Note: the PDK is modified. The flow below ran on ASAP7 with modified .lib files, in which the cells' delays, pin capacitances and power were randomly rescaled. The results are therefore not those of the original ASAP7. The other PDK files (.lef, .gds, wire RC) are unchanged.

`config.mk`:
```
export PLATFORM = asap7
export DESIGN_NAME = rptr_empty
export DESIGN_NICKNAME = d
export VERILOG_FILES = /design/src/rtl/fifo_pkg.sv /design/src/rtl/sync_w2r.sv /design/src/rtl/rptr_empty.sv
export SDC_FILE = /design/constraint.sdc
export NUM_CORES = 1
export LEC_CHECK = 0
export ABC_AREA = 1
export BUFFER_PORTS_ARGS = -buffer_cell BUFx4_ASAP7_75t_R
export CORE_UTILIZATION = 52
export CORNER = TC
export DETAILED_ROUTE_END_ITERATION = 12
export PLACE_DENSITY = 0.77
export SLEW_MARGIN = 10
export SYNTH_ARGS = -nofsm -noshare
export SYNTH_HDL_FRONTEND = slang
export SYNTH_HIERARCHICAL = 1
export SYNTH_MINIMUM_KEEP_SIZE = 0
export SYNTH_SLANG_ARGS = --single-unit
export TC_NLDM_LIB_FILES = /design/modified/asap7sc7p5t_AO_RVT_TT_nldm_211120.lib /design/modified/asap7sc7p5t_INVBUF_RVT_TT_nldm_220122.lib /design/modified/asap7sc7p5t_OA_RVT_TT_nldm_211120.lib /design/modified/asap7sc7p5t_SIMPLE_RVT_TT_nldm_211120.lib /design/modified/asap7sc7p5t_SEQ_RVT_TT_nldm_220123.lib
```
`constraint.sdc`:
```
# times in ps, capacitances in fF
create_clock -name clk_rd -period 310 [get_ports clk_rd]
set_input_delay 31 -clock clk_rd [delete_from_list [all_inputs] [get_ports clk_rd]]
set_output_delay 31 -clock clk_rd [all_outputs]
set_load 1 [all_outputs]
```
`src/rtl/fifo_pkg.sv`:
```
`default_nettype none
// +------------------------------------------------------------------+
// | Package  : fifo_pkg                                              |
// | Brief    : Shared constants and Gray/binary conversion helpers   |
// |            for the asynchronous FIFO read and write controllers. |
// | Revision : 1.0 - initial release                                 |
// +------------------------------------------------------------------+
package fifo_pkg;

  // Default RAM address width; FIFO depth is 2**ADDSIZE.
  localparam int ADDSIZE   = 4;
  // Pointer width carries one extra wrap bit for full/empty.
  localparam int PTR_WIDTH = ADDSIZE + 1;
  // Working width of the converters. Any pointer up to CVT_WIDTH-1 bits
  // converts correctly when zero-extended, since leading zeros are
  // invariant under both transforms.
  localparam int CVT_WIDTH = 32;

  function automatic logic [CVT_WIDTH-1:0] bin2gray(input logic [CVT_WIDTH-1:0] b);
    return (b >> 1) ^ b;
  endfunction

  function automatic logic [CVT_WIDTH-1:0] gray2bin(input logic [CVT_WIDTH-1:0] g);
    logic [CVT_WIDTH-1:0] b;
    b[CVT_WIDTH-1] = g[CVT_WIDTH-1];
    for (int i = CVT_WIDTH - 2; i >= 0; i--) begin
      b[i] = b[i+1] ^ g[i];
    end
    return b;
  endfunction

endpackage
`default_nettype wire

```
`src/rtl/sync_w2r.sv`:
```
`default_nettype none
// +------------------------------------------------------------------+
// | Module   : sync_w2r                                              |
// | Brief    : Two-flop synchroniser bringing the Gray write pointer |
// |            into the read clock domain.                           |
// | Revision : 1.0 - initial release                                 |
// +------------------------------------------------------------------+
module sync_w2r #(
  parameter int PTRW = fifo_pkg::PTR_WIDTH
) (
  input  logic            clk_rd,
  input  logic            rstn,
  input  logic [PTRW-1:0] wptr,
  output logic [PTRW-1:0] rq2_wptr
);
  import fifo_pkg::*;

  logic [PTRW-1:0] rq1_wptr_q;
  logic [PTRW-1:0] rq2_wptr_q;

  // Gray coding guarantees at most one bit is in flight, so a plain
  // two-stage flop chain yields either the old or the new pointer.
  always_ff @(posedge clk_rd or negedge rstn) begin
    if (!rstn) begin
      rq1_wptr_q <= '0;
      rq2_wptr_q <= '0;
    end else begin
      rq1_wptr_q <= wptr;
      rq2_wptr_q <= rq1_wptr_q;
    end
  end

  assign rq2_wptr = rq2_wptr_q;

endmodule
`default_nettype wire

```
`src/rtl/rptr_empty.sv`:
```
`default_nettype none
// +------------------------------------------------------------------+
// | Module   : rptr_empty                                            |
// | Brief    : Read-side pointer, empty, level and almost-empty      |
// |            controller of the asynchronous FIFO.                  |
// | Options  : `define RD_UNDERFLOW_FLAG_EN adds the sticky          |
// |            runderflow output (read attempted while empty).       |
// | Revision : 1.0 - initial release                                 |
// +------------------------------------------------------------------+
module rptr_empty #(
  parameter int ADDSIZE   = fifo_pkg::ADDSIZE,
  parameter int AE_THRESH = 1
) (
  input  logic               clk_rd,
  input  logic               rstn,
  input  logic               rinc,
  input  logic [ADDSIZE:0]   wptr,
`ifdef RD_UNDERFLOW_FLAG_EN
  output logic               runderflow,
`endif
  output logic [ADDSIZE-1:0] raddr,
  output logic [ADDSIZE:0]   rptr,
  output logic               rempty,
  output logic [ADDSIZE:0]   rlevel,
  output logic               ralmost_empty
);
  import fifo_pkg::*;

  localparam int            PW          = ADDSIZE + 1;
  localparam logic [PW-1:0] C_AE_THRESH = PW'(AE_THRESH);

  logic [PW-1:0]        rq2_wptr;
  logic                 ren;
  logic [PW-1:0]        rbin_q,   rbin_d;
  logic [PW-1:0]        rptr_q,   rptr_d;
  logic [PW-1:0]        rlevel_q, rlevel_d;
  logic                 rempty_q, rempty_d;
  logic                 rae_q,    rae_d;
  logic [PW-1:0]        wbin_s;
  logic [CVT_WIDTH-1:0] gray_full;
  logic [CVT_WIDTH-1:0] wbin_full;
  logic                 unused_cvt;

  sync_w2r #(
    .PTRW (PW)
  ) u_sync_w2r (
    .clk_rd   (clk_rd),
    .rstn     (rstn),
    .wptr     (wptr),
    .rq2_wptr (rq2_wptr)
  );

  // Next pointer, its Gray form, and the flags/level it implies against
  // the synchronised write pointer; flags are judged on the post-read
  // pointer so the last read asserts empty on its own edge.
  always_comb begin
    ren       = rinc & ~rempty_q;
    rbin_d    = rbin_q + PW'(ren);
    gray_full = bin2gray(CVT_WIDTH'(rbin_d));
    rptr_d    = gray_full[PW-1:0];
    wbin_full = gray2bin(CVT_WIDTH'(rq2_wptr));
    wbin_s    = wbin_full[PW-1:0];
    rlevel_d  = wbin_s - rbin_d;
    rempty_d  = (rptr_d == rq2_wptr);
    rae_d     = (rlevel_d <= C_AE_THRESH);
  end

  // Upper converter bits are always zero for pointer-width operands.
  assign unused_cvt = ^{gray_full[CVT_WIDTH-1:PW], wbin_full[CVT_WIDTH-1:PW]};

  // Pointer and flag registers; reset leaves the FIFO empty.
  always_ff @(posedge clk_rd or negedge rstn) begin
    if (!rstn) begin
      rbin_q   <= '0;
      rptr_q   <= '0;
      rlevel_q <= '0;
      rempty_q <= 1'b1;
      rae_q    <= 1'b1;
    end else begin
      rbin_q   <= rbin_d;
      rptr_q   <= rptr_d;
      rlevel_q <= rlevel_d;
      rempty_q <= rempty_d;
      rae_q    <= rae_d;
    end
  end

`ifdef RD_UNDERFLOW_FLAG_EN
  logic runderflow_q;

  // Sticky record of any read attempted while empty.
  always_ff @(posedge clk_rd or negedge rstn) begin
    if (!rstn) begin
      runderflow_q <= 1'b0;
    end else begin
      runderflow_q <= runderflow_q | (rinc & rempty_q);
    end
  end

  assign runderflow = runderflow_q;
`endif

  assign raddr         = rbin_q[ADDSIZE-1:0];
  assign rptr          = rptr_q;
  assign rempty        = rempty_q;
  assign rlevel        = rlevel_q;
  assign ralmost_empty = rae_q;

endmodule
`default_nettype wire

```
`asap7_excerpts/config.mk`:
```
# Excerpt of asap7/config.mk
# A value set with ?= is a default, which the design's own settings replace.
export DONT_USE_CELLS          = *x1p*_ASAP7* *xp*_ASAP7*
export DONT_USE_CELLS          += SDF* ICG*
export MIN_ROUTING_LAYER       ?= M2
export MIN_CLK_ROUTING_LAYER   ?= M4
export MAX_ROUTING_LAYER       ?= M7
```
`asap7_excerpts/tech.lef`:
```
# Excerpt of asap7/lef/asap7_tech_1x_201209.lef
LAYER M2
  TYPE ROUTING ;
  DIRECTION HORIZONTAL ;
  WIDTH 0.018 ;
  PITCH 0.045 0.036 ;
END M2
LAYER M3
  TYPE ROUTING ;
  DIRECTION VERTICAL ;
  PITCH 0.036 ;
  WIDTH 0.018 ;
END M3
LAYER M4
  TYPE ROUTING ;
  DIRECTION HORIZONTAL ;
  PITCH 0.048 ;
  WIDTH 0.024 ;
END M4
LAYER M5
  TYPE ROUTING ;
  DIRECTION VERTICAL ;
  PITCH 0.048 ;
  WIDTH 0.024 ;
END M5
LAYER M6
  TYPE ROUTING ;
  DIRECTION HORIZONTAL ;
  PITCH 0.064 ;
  WIDTH 0.032 ;
END M6
LAYER M7
  TYPE ROUTING ;
  DIRECTION VERTICAL ;
  PITCH 0.064 ;
  WIDTH 0.032 ;
  TYPE ROUTING ;
  DIRECTION VERTICAL ;
END M7
# Excerpt of asap7/lef/asap7sc7p5t_28_R_1x_220121a.lef
SITE asap7sc7p5t
  CLASS CORE ;
  SIZE 0.054 BY 0.270 ;
END asap7sc7p5t
```
`asap7_excerpts/setRC.tcl`:
```
# Excerpt of asap7/setRC.tcl
# Resistance in kohm and capacitance in fF, per um of wire. Final timing uses extracted values instead.
set_layer_rc -layer M2 -resistance 4.62311E-02 -capacitance 1.84542E-01
set_layer_rc -layer M3 -resistance 3.63251E-02 -capacitance 1.53955E-01
set_layer_rc -layer M4 -resistance 2.03083E-02 -capacitance 1.89434E-01
set_layer_rc -layer M5 -resistance 1.93005E-02 -capacitance 1.71593E-01
set_layer_rc -layer M6 -resistance 1.18619E-02 -capacitance 1.76146E-01
set_layer_rc -layer M7 -resistance 1.25311E-02 -capacitance 1.47030E-01
set_wire_rc -signal -resistance 3.23151E-02 -capacitance 1.73323E-01
set_wire_rc -clock -resistance 5.13971E-02 -capacitance 1.44549E-01
```
`asap7_excerpts/modified/cells.lib`:
```
/* Modified .lib (not the original ASAP7 values) */
/* Excerpt of the modified library that the flow read. It holds, for a selection of cell families,
   the type with the most instances after synthesis of run 1. Some cells of the worst setup path
   after synthesis of run 1 are included. Some of that path's arcs have their delay table, with only
   the index points near the path's slews and loads. Of an arc's conditions, only those that set its
   delay on the path are kept. The other tables are samples, cut to their first index points. Units
   and nominal conditions, the same in each file, are given once. Everything else is left out. */
/* /design/modified/asap7sc7p5t_AO_RVT_TT_nldm_211120.lib (modified) */
library (asap7sc7p5t_AO_RVT_TT_nldm_211120) {
  delay_model : table_lookup;
  capacitive_load_unit (1,ff);
  leakage_power_unit : "1pW";
  time_unit : "1ps";
  voltage_unit : "1V";
  input_threshold_pct_fall : 50;
  input_threshold_pct_rise : 50;
  nom_voltage : 0.7;
  output_threshold_pct_fall : 50;
  output_threshold_pct_rise : 50;
  slew_lower_threshold_pct_fall : 10;
  slew_lower_threshold_pct_rise : 10;
  slew_upper_threshold_pct_fall : 90;
  slew_upper_threshold_pct_rise : 90;
  lu_table_template (delay_template_7x7_x1) {
    variable_1 : input_net_transition;
    variable_2 : total_output_net_capacitance;
  }
  cell (AOI21x1_ASAP7_75t_R) {
    area : 0.11664;
    leakage_power () {
      value : 118.072;
    }
    pin (Y) {
      direction : output;
      function : "(!A1 * !B) + (!A2 * !B)";
      timing () {
        related_pin : "A2";
        timing_sense : negative_unate;
        timing_type : combinational;
        cell_rise (delay_template_7x7_x1) {
          index_1 ("20, 40");
          index_2 ("2.88, 5.76, 11.52");
          values ( \
            "25.0989, 37.3942, 61.8966", \
            "30.6227, 43.2529, 67.7729" \
          );
        }
      }
    }
    pin (A1) {
      direction : input;
      capacitance : 0.81214;
    }
    pin (A2) {
      direction : input;
      capacitance : 0.703201;
    }
    pin (B) {
      direction : input;
      capacitance : 0.82809;
    }
  }
}
/* /design/modified/asap7sc7p5t_INVBUF_RVT_TT_nldm_220122.lib (modified) */
library (asap7sc7p5t_INVBUF_RVT_TT_nldm_211120) {
  lu_table_template (delay_template_7x7_x1) {
    variable_1 : input_net_transition;
    variable_2 : total_output_net_capacitance;
  }
  cell (BUFx6f_ASAP7_75t_R) {
    area : 0.1458;
    leakage_power () {
      value : 315.139;
    }
    pin (Y) {
      direction : output;
      function : "A";
      timing () {
        related_pin : "A";
        timing_sense : positive_unate;
        timing_type : combinational;
        cell_rise (delay_template_7x7_x1) {
          index_1 ("10, 20, 40");
          index_2 ("2.88, 5.76");
          values ( \
            "15.5989, 17.8946", \
            "18.7392, 21.0256", \
            "23.4748, 25.8312" \
          );
        }
      }
    }
    pin (A) {
      direction : input;
      capacitance : 0.914181;
    }
  }
  cell (INVx1_ASAP7_75t_R) {
    area : 0.04374;
    leakage_power () {
      value : 46.0429;
    }
    pin (Y) {
      direction : output;
      function : "!A";
    }
    pin (A) {
      direction : input;
      capacitance : 0.570334;
    }
  }
  cell (INVx3_ASAP7_75t_R) {
    area : 0.0729;
    pin (Y) {
      direction : output;
      function : "!A";
      timing () {
        related_pin : "A";
        timing_sense : negative_unate;
        timing_type : combinational;
        cell_rise (delay_template_7x7_x1) {
          index_1 ("20, 40");
          index_2 ("1.44, 2.88");
          values ( \
            "11.7932, 15.262", \
            "15.695, 20.6698" \
          );
        }
      }
    }
    pin (A) {
      direction : input;
      capacitance : 1.62551;
    }
  }
}
/* /design/modified/asap7sc7p5t_OA_RVT_TT_nldm_211120.lib (modified) */
library (asap7sc7p5t_OA_RVT_TT_nldm_211120) {
  lu_table_template (delay_template_7x7_x1) {
    variable_1 : input_net_transition;
    variable_2 : total_output_net_capacitance;
  }
  power_lut_template (power_template_7x7_x1) {
    variable_1 : input_transition_time;
    variable_2 : total_output_net_capacitance;
  }
  cell (OAI21x1_ASAP7_75t_R) {
    area : 0.11664;
    leakage_power () {
      value : 79.8484;
    }
    pin (Y) {
      direction : output;
      function : "(!A1 * !A2) + (!B)";
      timing () {
        related_pin : "B";
        timing_sense : negative_unate;
        timing_type : combinational;
        when : "(!A1 * A2)";
        cell_fall (delay_template_7x7_x1) {
          index_1 ("5, 10, 20");
          index_2 ("1.44, 2.88");
          values ( \
            "11.1225, 15.5918", \
            "12.7143, 17.2289", \
            "16.0567, 20.7291" \
          );
        }
      }
      internal_power () {
        related_pin : "B";
        when : "(!A1 * A2)";
        rise_power (power_template_7x7_x1) {
          index_1 ("5, 10");
          index_2 ("0.72, 1.44");
          values ( \
            "0.329816, 0.333358", \
            "0.320209, 0.326624" \
          );
        }
      }
    }
    pin (A1) {
      direction : input;
      capacitance : 0.878796;
    }
    pin (A2) {
      direction : input;
      capacitance : 0.752473;
    }
    pin (B) {
      direction : input;
      capacitance : 0.988045;
    }
  }
}
/* /design/modified/asap7sc7p5t_SIMPLE_RVT_TT_nldm_211120.lib (modified) */
library (asap7sc7p5t_SIMPLE_RVT_TT_nldm_211120) {
  lu_table_template (delay_template_7x7_x1) {
    variable_1 : input_net_transition;
    variable_2 : total_output_net_capacitance;
  }
  power_lut_template (power_template_7x7_x1) {
    variable_1 : input_transition_time;
    variable_2 : total_output_net_capacitance;
  }
  cell (AND2x4_ASAP7_75t_R) {
    area : 0.1458;
    leakage_power () {
      value : 215.693;
    }
    pin (Y) {
      direction : output;
      function : "(A * B)";
      timing () {
        related_pin : "B";
        timing_sense : positive_unate;
        timing_type : combinational;
        cell_rise (delay_template_7x7_x1) {
          index_1 ("5, 10, 20");
          index_2 ("2.88, 5.76");
          values ( \
            "17.5551, 20.9321", \
            "18.9682, 22.3336", \
            "21.9745, 25.3313" \
          );
        }
      }
    }
    pin (A) {
      direction : input;
      capacitance : 1.07396;
    }
    pin (B) {
      direction : input;
      capacitance : 1.03574;
    }
  }
  cell (FAx1_ASAP7_75t_R) {
    area : 0.20412;
    leakage_power () {
      value : 161.264;
    }
    pin (CON) {
      direction : output;
      function : "(!A * !B) + (!A * !CI) + (!B * !CI)";
      timing () {
        related_pin : "CI";
        timing_sense : negative_unate;
        timing_type : combinational;
        when : "(A * !B)";
        cell_fall (delay_template_7x7_x1) {
          index_1 ("10, 20, 40");
          index_2 ("0.72, 1.44, 2.88");
          values ( \
            "19.4106, 24.6834, 35.0108", \
            "23.2289, 28.5349, 38.9788", \
            "30.0632, 36.505, 46.9415" \
          );
        }
      }
    }
    pin (SN) {
      direction : output;
      function : "(A * B * !CI) + (A * !B * CI) + (!A * B * CI) + (!A * !B * !CI)";
    }
    pin (A) {
      direction : input;
      capacitance : 1.53465;
    }
    pin (B) {
      direction : input;
      capacitance : 1.67724;
    }
    pin (CI) {
      direction : input;
      capacitance : 1.25535;
    }
  }
  cell (NAND2x1_ASAP7_75t_R) {
    area : 0.08748;
    leakage_power () {
      value : 94.8849;
    }
    pin (Y) {
      direction : output;
      function : "(!A) + (!B)";
      timing () {
        related_pin : "A";
        timing_sense : negative_unate;
        timing_type : combinational;
        cell_rise (delay_template_7x7_x1) {
          index_1 ("5, 10, 20");
          index_2 ("0.72, 1.44");
          values ( \
            "10.1696, 13.0745", \
            "11.8506, 14.8509", \
            "15.4357, 18.3794" \
          );
        }
      }
      internal_power () {
        related_pin : "B";
        rise_power (power_template_7x7_x1) {
          index_1 ("5, 10");
          index_2 ("0.72, 1.44");
          values ( \
            "0.114398, 0.118949", \
            "0.109898, 0.113463" \
          );
        }
      }
    }
    pin (A) {
      direction : input;
      capacitance : 0.772343;
    }
    pin (B) {
      direction : input;
      capacitance : 0.772458;
    }
  }
  cell (NOR2x1_ASAP7_75t_R) {
    area : 0.08748;
    leakage_power () {
      value : 88.6278;
    }
    pin (Y) {
      direction : output;
      function : "(!A * !B)";
    }
    pin (A) {
      direction : input;
      capacitance : 0.771047;
    }
    pin (B) {
      direction : input;
      capacitance : 0.783229;
    }
  }
  cell (NOR2x2_ASAP7_75t_R) {
    area : 0.1458;
    pin (Y) {
      direction : output;
      function : "(!A * !B)";
      timing () {
        related_pin : "A";
        timing_sense : negative_unate;
        timing_type : combinational;
        cell_rise (delay_template_7x7_x1) {
          index_1 ("5, 10, 20");
          index_2 ("1.44, 2.88");
          values ( \
            "9.51898, 12.4385", \
            "11.0412, 13.9796", \
            "13.4424, 16.7244" \
          );
        }
      }
    }
    pin (A) {
      direction : input;
      capacitance : 1.48671;
    }
    pin (B) {
      direction : input;
      capacitance : 1.57914;
    }
  }
  cell (OR2x2_ASAP7_75t_R) {
    area : 0.08748;
    leakage_power () {
      value : 87.1079;
    }
    pin (Y) {
      direction : output;
      function : "(A) + (B)";
      timing () {
        related_pin : "A";
        timing_sense : positive_unate;
        timing_type : combinational;
        cell_rise (delay_template_7x7_x1) {
          index_1 ("5, 10, 20");
          index_2 ("1.44, 2.88");
          values ( \
            "14.5783, 17.2365", \
            "15.9683, 18.6391", \
            "18.6216, 21.2579" \
          );
        }
      }
    }
    pin (A) {
      direction : input;
      capacitance : 0.552322;
    }
    pin (B) {
      direction : input;
      capacitance : 0.567633;
    }
  }
  cell (TIEHIx1_ASAP7_75t_R) {
    area : 0.04374;
    leakage_power () {
      value : 0.780381;
    }
    pin (H) {
      direction : output;
      function : "1";
    }
  }
  cell (XOR2x2_ASAP7_75t_R) {
    area : 0.16038;
    leakage_power () {
      value : 177.078;
    }
    pin (Y) {
      direction : output;
      function : "(A * !B) + (!A * B)";
      timing () {
        related_pin : "B";
        timing_sense : negative_unate;
        timing_type : combinational;
        when : "A";
        cell_fall (delay_template_7x7_x1) {
          index_1 ("10, 20, 40");
          index_2 ("1.44, 2.88");
          values ( \
            "33.8538, 37.5066", \
            "36.4834, 40.132", \
            "40.5444, 44.1932" \
          );
        }
      }
    }
    pin (A) {
      direction : input;
      capacitance : 0.874795;
    }
    pin (B) {
      direction : input;
      capacitance : 0.923429;
    }
  }
}
/* /design/modified/asap7sc7p5t_SEQ_RVT_TT_nldm_220123.lib (modified) */
library (asap7sc7p5t_SEQ_RVT_TT_nldm_220123) {
  lu_table_template (delay_template_7x7) {
    variable_1 : input_net_transition;
    variable_2 : total_output_net_capacitance;
  }
  power_lut_template (passive_power_template_7x1) {
    variable_1 : input_transition_time;
  }
  cell (DFFASRHQNx1_ASAP7_75t_R) {
    area : 0.37908;
    leakage_power () {
      value : 279.898;
    }
    pin (QN) {
      direction : output;
      function : "IQN";
      timing () {
        related_pin : "CLK";
        timing_sense : non_unate;
        timing_type : rising_edge;
        cell_fall (delay_template_7x7) {
          index_1 ("5, 10, 20");
          index_2 ("0.72, 1.44, 2.88, 5.76");
          values ( \
            "40.2836, 44.7624, 51.7564, 62.0969", \
            "41.6014, 46.0906, 53.088, 63.4284", \
            "44.1866, 48.677, 55.6758, 66.018" \
          );
        }
      }
    }
    pin (CLK) {
      direction : input;
      capacitance : 0.41198;
      internal_power () {
        when : "(!D * !RESETN * !SETN * !QN)";
        rise_power (passive_power_template_7x1) {
          index_1 ("5, 10");
          values ( \
            "0.170889, 0.169029" \
          );
        }
      }
    }
    pin (D) {
      direction : input;
      capacitance : 0.499894;
    }
    pin (RESETN) {
      direction : input;
      capacitance : 0.658413;
    }
    pin (SETN) {
      direction : input;
      capacitance : 0.960711;
    }
    ff (IQN,IQNN) {
      clear : "!SETN";
      clocked_on : "CLK";
      next_state : "!D";
      preset : "!RESETN";
    }
  }
}
```
Results with the modified .lib:
* Word level (Yosys, flattened, before mapping) *
Index checks and enable logic that the tools add are counted.

word-level totals
  bits of input ports = 8
  flip-flop bits (word level) = 27
  output and inout port bits = 16

operators by class
  $lt $le $gt $ge = 1
  bitwise operators = 7
  eq/ne operators = 1
  $add $sub $neg = 2

operators by type and width
  cell                                                                              count
  5-bit by 1-bit adder with 5-bit output                                            1
  5-bit == test                                                                     1
  5-bit by 1-bit less-or-equal comparator with 1-bit output, second input constant  1
  5-bit subtractor                                                                  1
  4-bit by 5-bit bitwise XOR with 5-bit output                                      1
  1-bit bitwise XOR                                                                 4
  1-bit bitwise AND                                                                 1
  1-bit NOT                                                                         1

* Logic depth before layout (Yosys ltp) *
Gate-level depths: netlist of run 1.

  depth in word-level cells = 6
  gate-level depth with buffers = 14
  mapped depth without buffers = 13

* Cells and area by module *
The synthesis of run 1 kept the hierarchy.

modules (own cells, without submodules)
  module      area each (um^2)  cells an instance  times used
  rptr_empty  19.464            143                1
  sync_w2r    4.564             21                 1

* Least setup slack after synthesis of run 1 *
No wires, ideal clock.

  path type = register -> register
  start point = register u_sync_w2r.rq2_wptr_q[4], in the netlist u_sync_w2r/rq2_wptr[4]
  end point = register rae_q, in the netlist ralmost_empty
  setup slack = -27.2 ps
  library setup time = 14.5 ps
  stages on the path, launching flop included = 14
  arrival = 322.7 ps
  period minus slack after synthesis = 337.2 ps
  cells stage by stage = DFFASRHQNx1 -> INVx3 -> BUFx6f -> AND2x4 -> OAI21x1 -> AOI21x1 -> NOR3x1 -> OAI21x1 -> FAx1 -> INVx1 -> XOR2x2 -> NOR2x1 -> OAI21x1 -> NOR2x2

on the way
  word-level cells in the longest chain between the ends = 6

RTL lines
  what                                                           line              text
  start, declared                                                sync_w2r.sv:19    logic [PTRW-1:0] rq2_wptr_q;
  start signal, assigned                                         sync_w2r.sv:29    rq2_wptr_q <= rq1_wptr_q;
  1-bit bitwise XOR (*) (2 in series)                            fifo_pkg.sv:27    b[i] = b[i+1] ^ g[i];
  1-bit bitwise XOR (2 in series)                                fifo_pkg.sv:27
  5-bit subtractor (*)                                           rptr_empty.sv:63  rlevel_d = wbin_s - rbin_d;
  named net rlevel_d[2]                                          rptr_empty.sv:36  logic [PW-1:0] rlevel_q, rlevel_d;
  5-bit by 1-bit less-or-equal comparator with 1-bit output (*)  rptr_empty.sv:65  rae_d = (rlevel_d <= C_AE_THRESH);
  named net rae_d                                                rptr_empty.sv:38  logic rae_q, rae_d;
  end signal, assigned                                           rptr_empty.sv:84  rae_q <= rae_d;
  end, declared                                                  rptr_empty.sv:38

Mark *: on every way through the listed nets, which the timed path passes. The rest lies on a longest branch.

* Worst setup path after layout of run 1 *
Same ends and word-level chain as after synthesis.

* Cells and area after synthesis of run 1, for the excerpt's cell types *
cells by type
  cell             count  area of all instances (um^2)
  DFFASRHQNx1      26     9.856
  INVx1            24     1.050
  NAND2x1          18     1.575
  OAI21x1          15     1.750
  NOR2x1           11     0.962
  INVx3            11     0.802
  AOI21x1          10     1.166
  XOR2x2           9      1.443
  NOR2x2           5      0.729
  TIEHIx1          2      0.087
  FAx1             1      0.204
  AND2x4           1      0.146
  BUFx6f           1      0.146
  OR2x2            1      0.087
  other types (9)  29     4.024
  total            164    24.028

* Worst setup path after synthesis of run 1, arc by arc *
No wires, ideal clock.

start of the path
  path type = register -> register
  launch clock arrival = 0.0 ps

arcs
  cell         timing arc  transitions   input slew (ps)  load (fF)  cell delay (ps)  output arrival (ps)
  DFFASRHQNx1  CLK to QN   rise to fall  0.0              1.63       44.3             44.3
  INVx3        A to Y      fall to rise  22.4             0.91       10.9             55.3
  BUFx6f       A to Y      rise to rise  11.6             4.71       17.6             72.8
  AND2x4       B to Y      rise to rise  10.7             2.29       18.5             91.3
  OAI21x1      A2 to Y     rise to fall  9.9              2.18       14.3             105.6
  AOI21x1      A2 to Y     fall to rise  21.6             3.23       27.0             132.6
  NOR3x1       B to Y      rise to fall  41.3             1.47       24.5             157.2
  OAI21x1      A1 to Y     fall to rise  26.2             2.83       27.3             184.5
  FAx1         CI to CON   rise to fall  36.8             1.40       34.9             219.4
  INVx1        A to Y      fall to rise  43.0             1.70       27.4             246.8
  XOR2x2       B to Y      rise to fall  31.5             1.28       38.4             285.2
  NOR2x1       B to Y      fall to rise  14.1             0.99       12.1             297.3
  OAI21x1      B to Y      rise to fall  15.1             1.49       14.6             311.8
  NOR2x2       A to Y      fall to rise  17.9             0.50       10.8             322.7

at the end point
  arrival = 322.7 ps
  required time = 295.5 ps
  setup slack = -27.2 ps

Results with the modified .lib:
==> results.py, run 1 <==
metrics = {
    "drt": {
        "dr_wl_m4_um": 22,
        "detailedRoute.firstIterationViolations": 4,
        "wl_per_cell_um": 1.23,
        "dr.max_layer_used": "M5",
        "avgViaCountPerCell": 5.15,
        "ant_nets": 0,
        "vias_after_detailed_routing": 1514,
        "postRouteWirelength_um": 361,
        "detail_route.first_pass.iterations": 2,
        "post-route-drc-count": 0,
        "m2Wirelength_um": 118,
        "wl_m3_um": 209,
    },
    "job": {
        "max-cap-violations": 0,
    },
    "grt": {
        "overall_overflow_remaining_after_global_route": 0,
        "number_of_global_route_vias_before_repair": 1586,
        "total_grt_usage": 0.0657,
        "largest_net_degree_at_the_start_of_global_routing": 27,
        "grt_pass1_wl_um": 650,
    },
    "sta": {
        "grt_setup_unrepaired": "yes",
        "report.final.setup_viol": 1,
        "final-hold-violation-count": 0,
        "timing_max_transition_violations_final": 0,
        "hold_slack_ps": 4.91,
        "max_freq_mhz": 3140,
        "maxSlewHeadroom": 0.818,
        "fin_worst_skew_ps": 4.43,
        "totalNegativeSetupSlack_ps": -8.24,
        "worst_slack_ps": -8.24,
        "timing_worst_slew_pin_value_ps": 58.2,
        "fin_crit_ps": 318,
        "period_share": 1.03,
    },
    "pwr": {
        "power.share.sequential": 0.228,
        "fin_total_pwr_mw": 0.479,
        "cellPowerDensity_mw_per_mm2": 15100,
        "pwr-share-clk": 0.075,
        "p_comb_frac": 0.697,
        "p_sw_mw": 0.237,
        "static-leakage-power_nw": 18.6,
        "p_sw_frac": 0.495,
        "power.ir.vdd_worst_mv": 3.99,
        "cellInternalPower_mw": 0.242,
    },
    "placement": {
        "post_placement_cell_count": 279,
        "numPortBuffers": 23,
        "post-place-ws_ps": -9.33,
        "finalWeightedCongestion": 0.483,
        "dpl.hpwl_um": 316,
        "dpl_cell_area_um2": 30.5,
    },
    "floorplanning": {
        "start_util": 0.549,
        "die-width_um": 8.80,
        "pin_count": 24,
        "floorplan.rows": 24,
        "die_height_um": 8.80,
        "die_area_um2": 77.4,
        "core_um2": 43.7,
    },
    "setup_path": {
        "crit_buf_inv": 2,
        "worst-path-stages": 12,
        "crit_fanout": 5,
        "worstPathCellList": "INVx3 > AND2x4 > OAI21x1 > AOI21x1 > NOR3x1 > OAI21x1 > FAx1 > INVx1 > XOR2x2 > NOR2x1 > OAI21x1 > NOR2x2",
        "timing.critical_path.from_type": "flip-flop",
        "r2r.worst_path.cells": 12,
        "timing_worst_setup_path_type": "flip-flop to flip-flop",
        "worst_path_largest_cell_delay_ps": 53,
        "required_ps": 346,
        "crit_top_cell": "OAI21x1_ASAP7_75t_R",
        "critical_path.slowest_cell": "DFFASRHQNx1_ASAP7_75t_R",
        "worst_path_dominant_cell_family": "compound AO/OA/AOI/OAI gates",
        "type_of_destination_of_the_critical_path": "flip-flop",
        "worst-endpoint-arrival_ps": 354,
    },
    "clock_network": {
        "clock_transition_at_path_regs_ps": 38,
        "cts_tree": "done",
        "worstSkewPairLatency_ps": 46,
        "htree_levels": 1,
        "cts_made_buffers": 3,
        "cts.root.buffer_cell": "BUFx2_ASAP7_75t_R",
        "clockBufferDepth": 2,
        "clock_sinks": 26,
    },
    "synth": {
        "synth_largest_type_area_fraction": 0.410,
        "yosys_register_bits": 26,
        "postSynthCellCount": 164,
        "mappedNetlistArea_um2": 24.0,
        "syn_area_per_cell_um2": 0.147,
        "synth.largest_area_cell": "DFFASRHQNx1_ASAP7_75t_R",
        "netlist-cell-type-count": 23,
        "synth.yosys.warnings": 33,
        "synth_seq_area_share": 0.410,
        "ys_top_cells_by_area": "DFFASRHQNx1_ASAP7_75t_R (41%), OAI21x1_ASAP7_75t_R (7.3%), NAND2x1_ASAP7_75t_R (6.6%)",
    },
    "final_layout": {
        "nets": 256,
        "ff_latch_area_um2": 9.86,
        "area_taken_by_multi_input_logic_gates_um2": 11.8,
        "num-fill-cells": 235,
        "stdcell_count": 294,
        "syn2layout_area_growth_pct": 32.5,
        "antenna-diode-count": 0,
        "final_area_um2": 31.8,
        "final_layout_size_suffix_gt1_frac": 0.407,
        "utilization": 0.728,
        "layout_common_cells": "BUFx3_ASAP7_75t_R (26), DFFASRHQNx1_ASAP7_75t_R (26), TIEHIx1_ASAP7_75t_R (26)",
    },
    "status": {
        "status": "finished with violations",
        "violated_checks": "setup timing",
    },
    "hold_path": {
        "worstHoldPathType": "input port to flip-flop",
        "hold_depth": 2,
    },
}
## registers in the layout, indices dropped and copies added, names as in the netlist
signal / cells
rbin_q: 5
rlevel: 5
u_sync_w2r/rq1_wptr_q: 5
u_sync_w2r/rq2_wptr: 5
rptr: 4
ralmost_empty: 1
rempty: 1
## per-layer routing
| metal | track usage | vias to the layer above |
|---|---|---|
| M2 | 0.120 | 837 |
| M3 | 0.155 | 46 |
| M1 | - | 618 |
| M7 | 0 | - |
| M5 | 0.0213 | 0 |
| M4 | 0.0182 | 13 |
| M6 | 0 | 0 |
## path summary, 6_finish.rpt
| kind | start | endpoint | slack, ps |
|---|---|---|---|
| max reg2reg | u_sync_w2r/rq2_wptr[4]$_DFF_PN0_ | ralmost_empty$_DFF_PN1_ | -8 |
| max | u_sync_w2r/rq2_wptr[4]$_DFF_PN0_ | ralmost_empty$_DFF_PN1_ | -8 |
| min | wptr[2] | u_sync_w2r/rq1_wptr_q[2]$_DFF_PN0_ | 5 |
| min reg2reg | u_sync_w2r/rq1_wptr_q[1]$_DFF_PN0_ | u_sync_w2r/rq2_wptr[1]$_DFF_PN0_ | 40 |
| max in group asynchronous | rstn | rempty$_DFF_PN1_ | 269 |
| min in group asynchronous | rstn | rlevel[3]$_DFF_PN0_ | 8 |
## power by group through the flow
stage	combinational (mW)	sequential, mW	clock [mW]
final	0.334	0.109	0.0360
after global routing	0.354	0.111	0.0394
after CTS	0.336	0.110	0.0374
after detailed placement	0.333	0.112	0
after global placement	0.328	0.111	0
after floorplan	0.257	0.108	0
## logic make-up after synthesis
| family | synth area share |
|---|---|
| AO/OA/AOI/OAI | 0.121 |
| XOR/XNOR | 0.0886 |
| adder cells (fa/ha/maj) | 0.00850 |
| buffers and inverters | 0.0977 |
| flip-flops | 0.410 |
| other | 0.00364 |
| AND/OR/NAND/NOR | 0.270 |
## cells in the mapped netlist
library cell and n:
AND2x2_ASAP7_75t_R 1, AND2x4_ASAP7_75t_R 1, AOI21x1_ASAP7_75t_R 10, BUFx4f_ASAP7_75t_R 1, BUFx6f_ASAP7_75t_R 1, DFFASRHQNx1_ASAP7_75t_R 26
FAx1_ASAP7_75t_R 1, INVx1_ASAP7_75t_R 24, INVx2_ASAP7_75t_R 4, INVx3_ASAP7_75t_R 11, NAND2x1_ASAP7_75t_R 18, NAND2x2_ASAP7_75t_R 5
NAND3x1_ASAP7_75t_R 9, NOR2x1_ASAP7_75t_R 11, NOR2x2_ASAP7_75t_R 5, NOR3x1_ASAP7_75t_R 4, OAI21x1_ASAP7_75t_R 15, OR2x2_ASAP7_75t_R 1
OR3x1_ASAP7_75t_R 1, TIEHIx1_ASAP7_75t_R 2, XNOR2x2_ASAP7_75t_R 1, XOR2x1_ASAP7_75t_R 3, XOR2x2_ASAP7_75t_R 9
## layout make-up
cell class,count,share of cell area
timing repair buffer,56,0.164
clock buffer,4,0.0105
multi-input combinational,95,0.371
tie,26,0.0357
tap,48,0.0440
sequential,26,0.310
inverter,39,0.0660
## timing repair
| item | 4_1_cts | 5_1_grt |
|---|---|---|
| setup buffers | 2 | 3 |
| hold buffers | 6 | 0 |
| endpoints found under the hold margin | 30 | 0 |
| endpoints found under the setup margin | 1 | 2 |
| resized for setup | 1 | 1 |
| pin swaps | 6 | 3 |
Note: power is estimated with default switching activity, not from simulation.
==> run 2: changes to the inputs <==
- CORE_UTILIZATION: 52 -> 48
- PLACE_DENSITY: 0.77 -> 0.72
- SYNTH_HIERARCHICAL: 1 -> not set
- SYNTH_MINIMUM_KEEP_SIZE: 0 -> not set
Results with the modified .lib:
==> run 2 against run 1 <==
Net effect: the run still ends with setup timing unresolved; die area rose by 4.4%; first-iteration DRC count grew to 4.0 times the previous value; non-clock buffer count is 6 lower; fmax rose by 0.14%; clock-buffer cell count down 1; clock power about the same; routed wire length up 2.8%; final area shrank 2.1%; sequential share of layout area grew 0.65 points; global-route usage fell by 0.34 points; utilization shrank 6.0 points; combinational power is 6.0% lower; critical endpoint unchanged; largest power group unchanged.
==> results.py, run 2 <==
metrics = {
    "setup_path": {
        "crit_fanout": 5,
        "worst_path_largest_cell_delay_ps": 68,
        "timing_worst_setup_path_type": "flip-flop to flip-flop",
        "required_ps": 345,
        "worst-endpoint-arrival_ps": 353,
        "critical_path.slowest_cell": "DFFASRHQNx1_ASAP7_75t_R",
        "type_of_destination_of_the_critical_path": "flip-flop",
        "worstPathCellList": "OR2x2 > NAND3x2 > AOI21x1 > NOR3x1 > OAI21x1 > FAx1 > BUFx3 > BUFx3 > NAND2x1 > AOI21x1 > NAND3x1 > NOR2x2",
        "timing.critical_path.from_type": "flip-flop",
    },
    "pwr": {
        "cellInternalPower_mw": 0.224,
        "pwr-share-clk": 0.078,
        "power.ir.vdd_worst_mv": 3.67,
        "cellPowerDensity_mw_per_mm2": 14800,
        "p_sw_frac": 0.515,
        "static-leakage-power_nw": 17.7,
        "p_sw_mw": 0.238,
        "power.share.sequential": 0.243,
        "p_comb_frac": 0.680,
    },
    "final_layout": {
        "nets": 248,
        "stdcell_count": 288,
        "layout_common_cells": "INVx1_ASAP7_75t_R (32), DFFASRHQNx1_ASAP7_75t_R (26), TIEHIx1_ASAP7_75t_R (26)",
        "antenna-diode-count": 0,
        "utilization": 0.668,
        "final_layout_size_suffix_gt1_frac": 0.357,
        "layout_commonest_cell": "INVx1_ASAP7_75t_R",
        "syn2layout_area_growth_pct": 32.9,
    },
    "sta": {
        "timing_worst_slew_pin_value_ps": 54.9,
        "fin_crit_ps": 318,
        "worst_slack_ps": -7.81,
        "hold_slack_ps": 3.07,
        "grt_setup_unrepaired": "yes",
        "max_freq_mhz": 3150,
        "totalNegativeSetupSlack_ps": -7.81,
        "maxSlewHeadroom": 0.828,
        "period_share": 1.03,
        "report.final.setup_viol": 1,
        "final-hold-violation-count": 0,
        "fin_worst_skew_ps": 5.05,
        "timing_max_transition_violations_final": 0,
    },
    "drt": {
        "avgViaCountPerCell": 5.14,
        "detail_route.first_pass.iterations": 2,
        "postRouteWirelength_um": 371,
        "vias_after_detailed_routing": 1479,
        "post-route-drc-count": 0,
        "detailedRoute.firstIterationViolations": 16,
        "wl_per_cell_um": 1.29,
        "ant_nets": 0,
        "wl_m3_um": 205,
        "m2Wirelength_um": 125,
        "dr_wl_m4_um": 29,
    },
    "synth": {
        "post_synth_most_frequent_cells": "INVx1_ASAP7_75t_R (32), DFFASRHQNx1_ASAP7_75t_R (26), NAND2x1_ASAP7_75t_R (25)",
        "postSynthCellCount": 162,
        "ys_top_cells_by_area": "DFFASRHQNx1_ASAP7_75t_R (42%), NAND2x1_ASAP7_75t_R (9.3%), OAI21x1_ASAP7_75t_R (6.5%)",
        "mappedNetlistArea_um2": 23.5,
        "syn_area_per_cell_um2": 0.145,
        "postSynth.asyncResetShare": 1.00,
        "yosysMostFrequentCell": "INVx1_ASAP7_75t_R",
        "yosys_register_bits": 26,
        "synth_ff_type": "DFFASRHQNx1_ASAP7_75t_R",
        "synth_largest_type_area_fraction": 0.420,
        "synth_seq_area_share": 0.420,
        "synth.largest_area_cell": "DFFASRHQNx1_ASAP7_75t_R",
        "netlist-cell-type-count": 27,
        "synth.yosys.warnings": 1,
    },
    "placement": {
        "numPortBuffers": 23,
        "post_placement_cell_count": 269,
        "finalWeightedCongestion": 0.489,
        "dpl.hpwl_um": 302,
    },
    "clock_network": {
        "cts.root.buffer_cell": "BUFx2_ASAP7_75t_R",
        "clock_transition_at_path_regs_ps": 41,
        "clock_sinks": 26,
        "cts_made_buffers": 3,
        "worstSkewPairLatency_ps": 47,
        "htree_levels": 1,
        "cts_tree": "done",
        "clockBufferDepth": 2,
    },
    "grt": {
        "grt_pass1_wl_um": 629,
        "overall_overflow_remaining_after_global_route": 0,
        "number_of_global_route_vias_before_repair": 1495,
        "total_grt_usage": 0.0623,
        "largest_net_degree_at_the_start_of_global_routing": 27,
    },
    "floorplanning": {
        "floorplan.rows": 25,
        "die-width_um": 8.99,
        "die_height_um": 8.99,
        "start_util": 0.503,
        "pin_count": 24,
        "die_area_um2": 80.8,
        "core_um2": 46.7,
    },
    "hold_path": {
        "worstHoldPathType": "input port to flip-flop",
    },
    "status": {
        "violated_checks": "setup timing",
        "status": "finished with violations",
    },
    "job": {
        "max-cap-violations": 0,
    },
}
run 2: power groups by stage:
| stage | Clock [mW] | Sequential [mW] | Combinational, mW |
|---|---|---|---|
| after detailed placement | 0 | 0.114 | 0.305 |
| final | 0.0360 | 0.112 | 0.314 |
| after CTS | 0.0368 | 0.112 | 0.312 |
| after global routing | 0.0387 | 0.114 | 0.334 |
| after global placement | 0 | 0.113 | 0.301 |
| after floorplan | 0 | 0.110 | 0.240 |
run 2: path summary, 6_finish.rpt:
check | from | to | slack (ps) | cells after the start
max in group asynchronous | rstn | rempty$_DFF_PN1_ | 270 | 2
hold / removal | wptr[4] | u_sync_w2r.rq1_wptr_q[4]$_DFF_PN0_ | 3 | 2
setup / recovery | u_sync_w2r.rq2_wptr[3]$_DFF_PN0_ | ralmost_empty$_DFF_PN1_ | -8 | 12
min in group asynchronous | rstn | u_sync_w2r.rq1_wptr_q[4]$_DFF_PN0_ | 6 | 2
setup reg to reg | u_sync_w2r.rq2_wptr[3]$_DFF_PN0_ | ralmost_empty$_DFF_PN1_ | -8 | 12
hold reg to reg | u_sync_w2r.rq1_wptr_q[1]$_DFF_PN0_ | u_sync_w2r.rq2_wptr[1]$_DFF_PN0_ | 37 | 1
run 2: routing by layer:
| metal | up-vias | global-route usage | share of wire |
|---|---|---|---|
| M3 | 56 | 0.141 | 0.55 |
| M1 | 603 | - | - |
| M4 | 12 | 0.0210 | 0.078 |
| M2 | 808 | 0.118 | 0.34 |
| M6 | 0 | 0 | 0 |
| M5 | 0 | 0.0198 | 0.030 |
| M7 | - | 0 | 0 |
run 2: layout make-up:
class / instances / area, um^2
tie: 26 / 1.14
sequential: 26 / 9.86
clock inverter: 1 / 0.0729
fill: 236 / 15.5
multi-input combinational: 95 / 12.1
tap: 50 / 1.46
timing repair buffer: 50 / 4.62
inverter: 37 / 1.74
clock buffer: 3 / 0.219
run 2: metrics by stage:
step / total power, mW / instance area [um^2] / worst slack [ps]
finish: 0.463 / 31.2 / -7.81
global route: 0.487 / 31.2 / -22.5
CTS: 0.461 / 30.4 / -5.54
detailed placement: 0.420 / 29.2 / -1.94
global placement: 0.414 / 29.2 / 3.70
floorplan: 0.349 / 24.6 / -17.4
run 2: cells by family after synthesis:
group | Yosys count | share of synthesized area
and+or+nand+nor | 61 | 0.302
buffers and inverters | 40 | 0.0870
AOI/OAI and AO/OA | 26 | 0.132
other | 1 | 0.00186
adders and majority gates | 1 | 0.00870
xor gates and xnor gates | 7 | 0.0485
DFF | 26 | 0.420
run 2: critical path: cells and delay by family (launching register included):
kind            cells  cell delay, ps
flops               1              68
compound gates      3              52
buf+inv             2              43
fa+ha+maj           1              35
simple gates        6             106
run 2: what timing repair did:
item	in CTS	in global routing
hold endpoints to repair	31	0
pin swaps	7	14
setup buffers	6	3
hold buffers	6	0
setup endpoints to repair	1	3
gates resized for setup	0	6
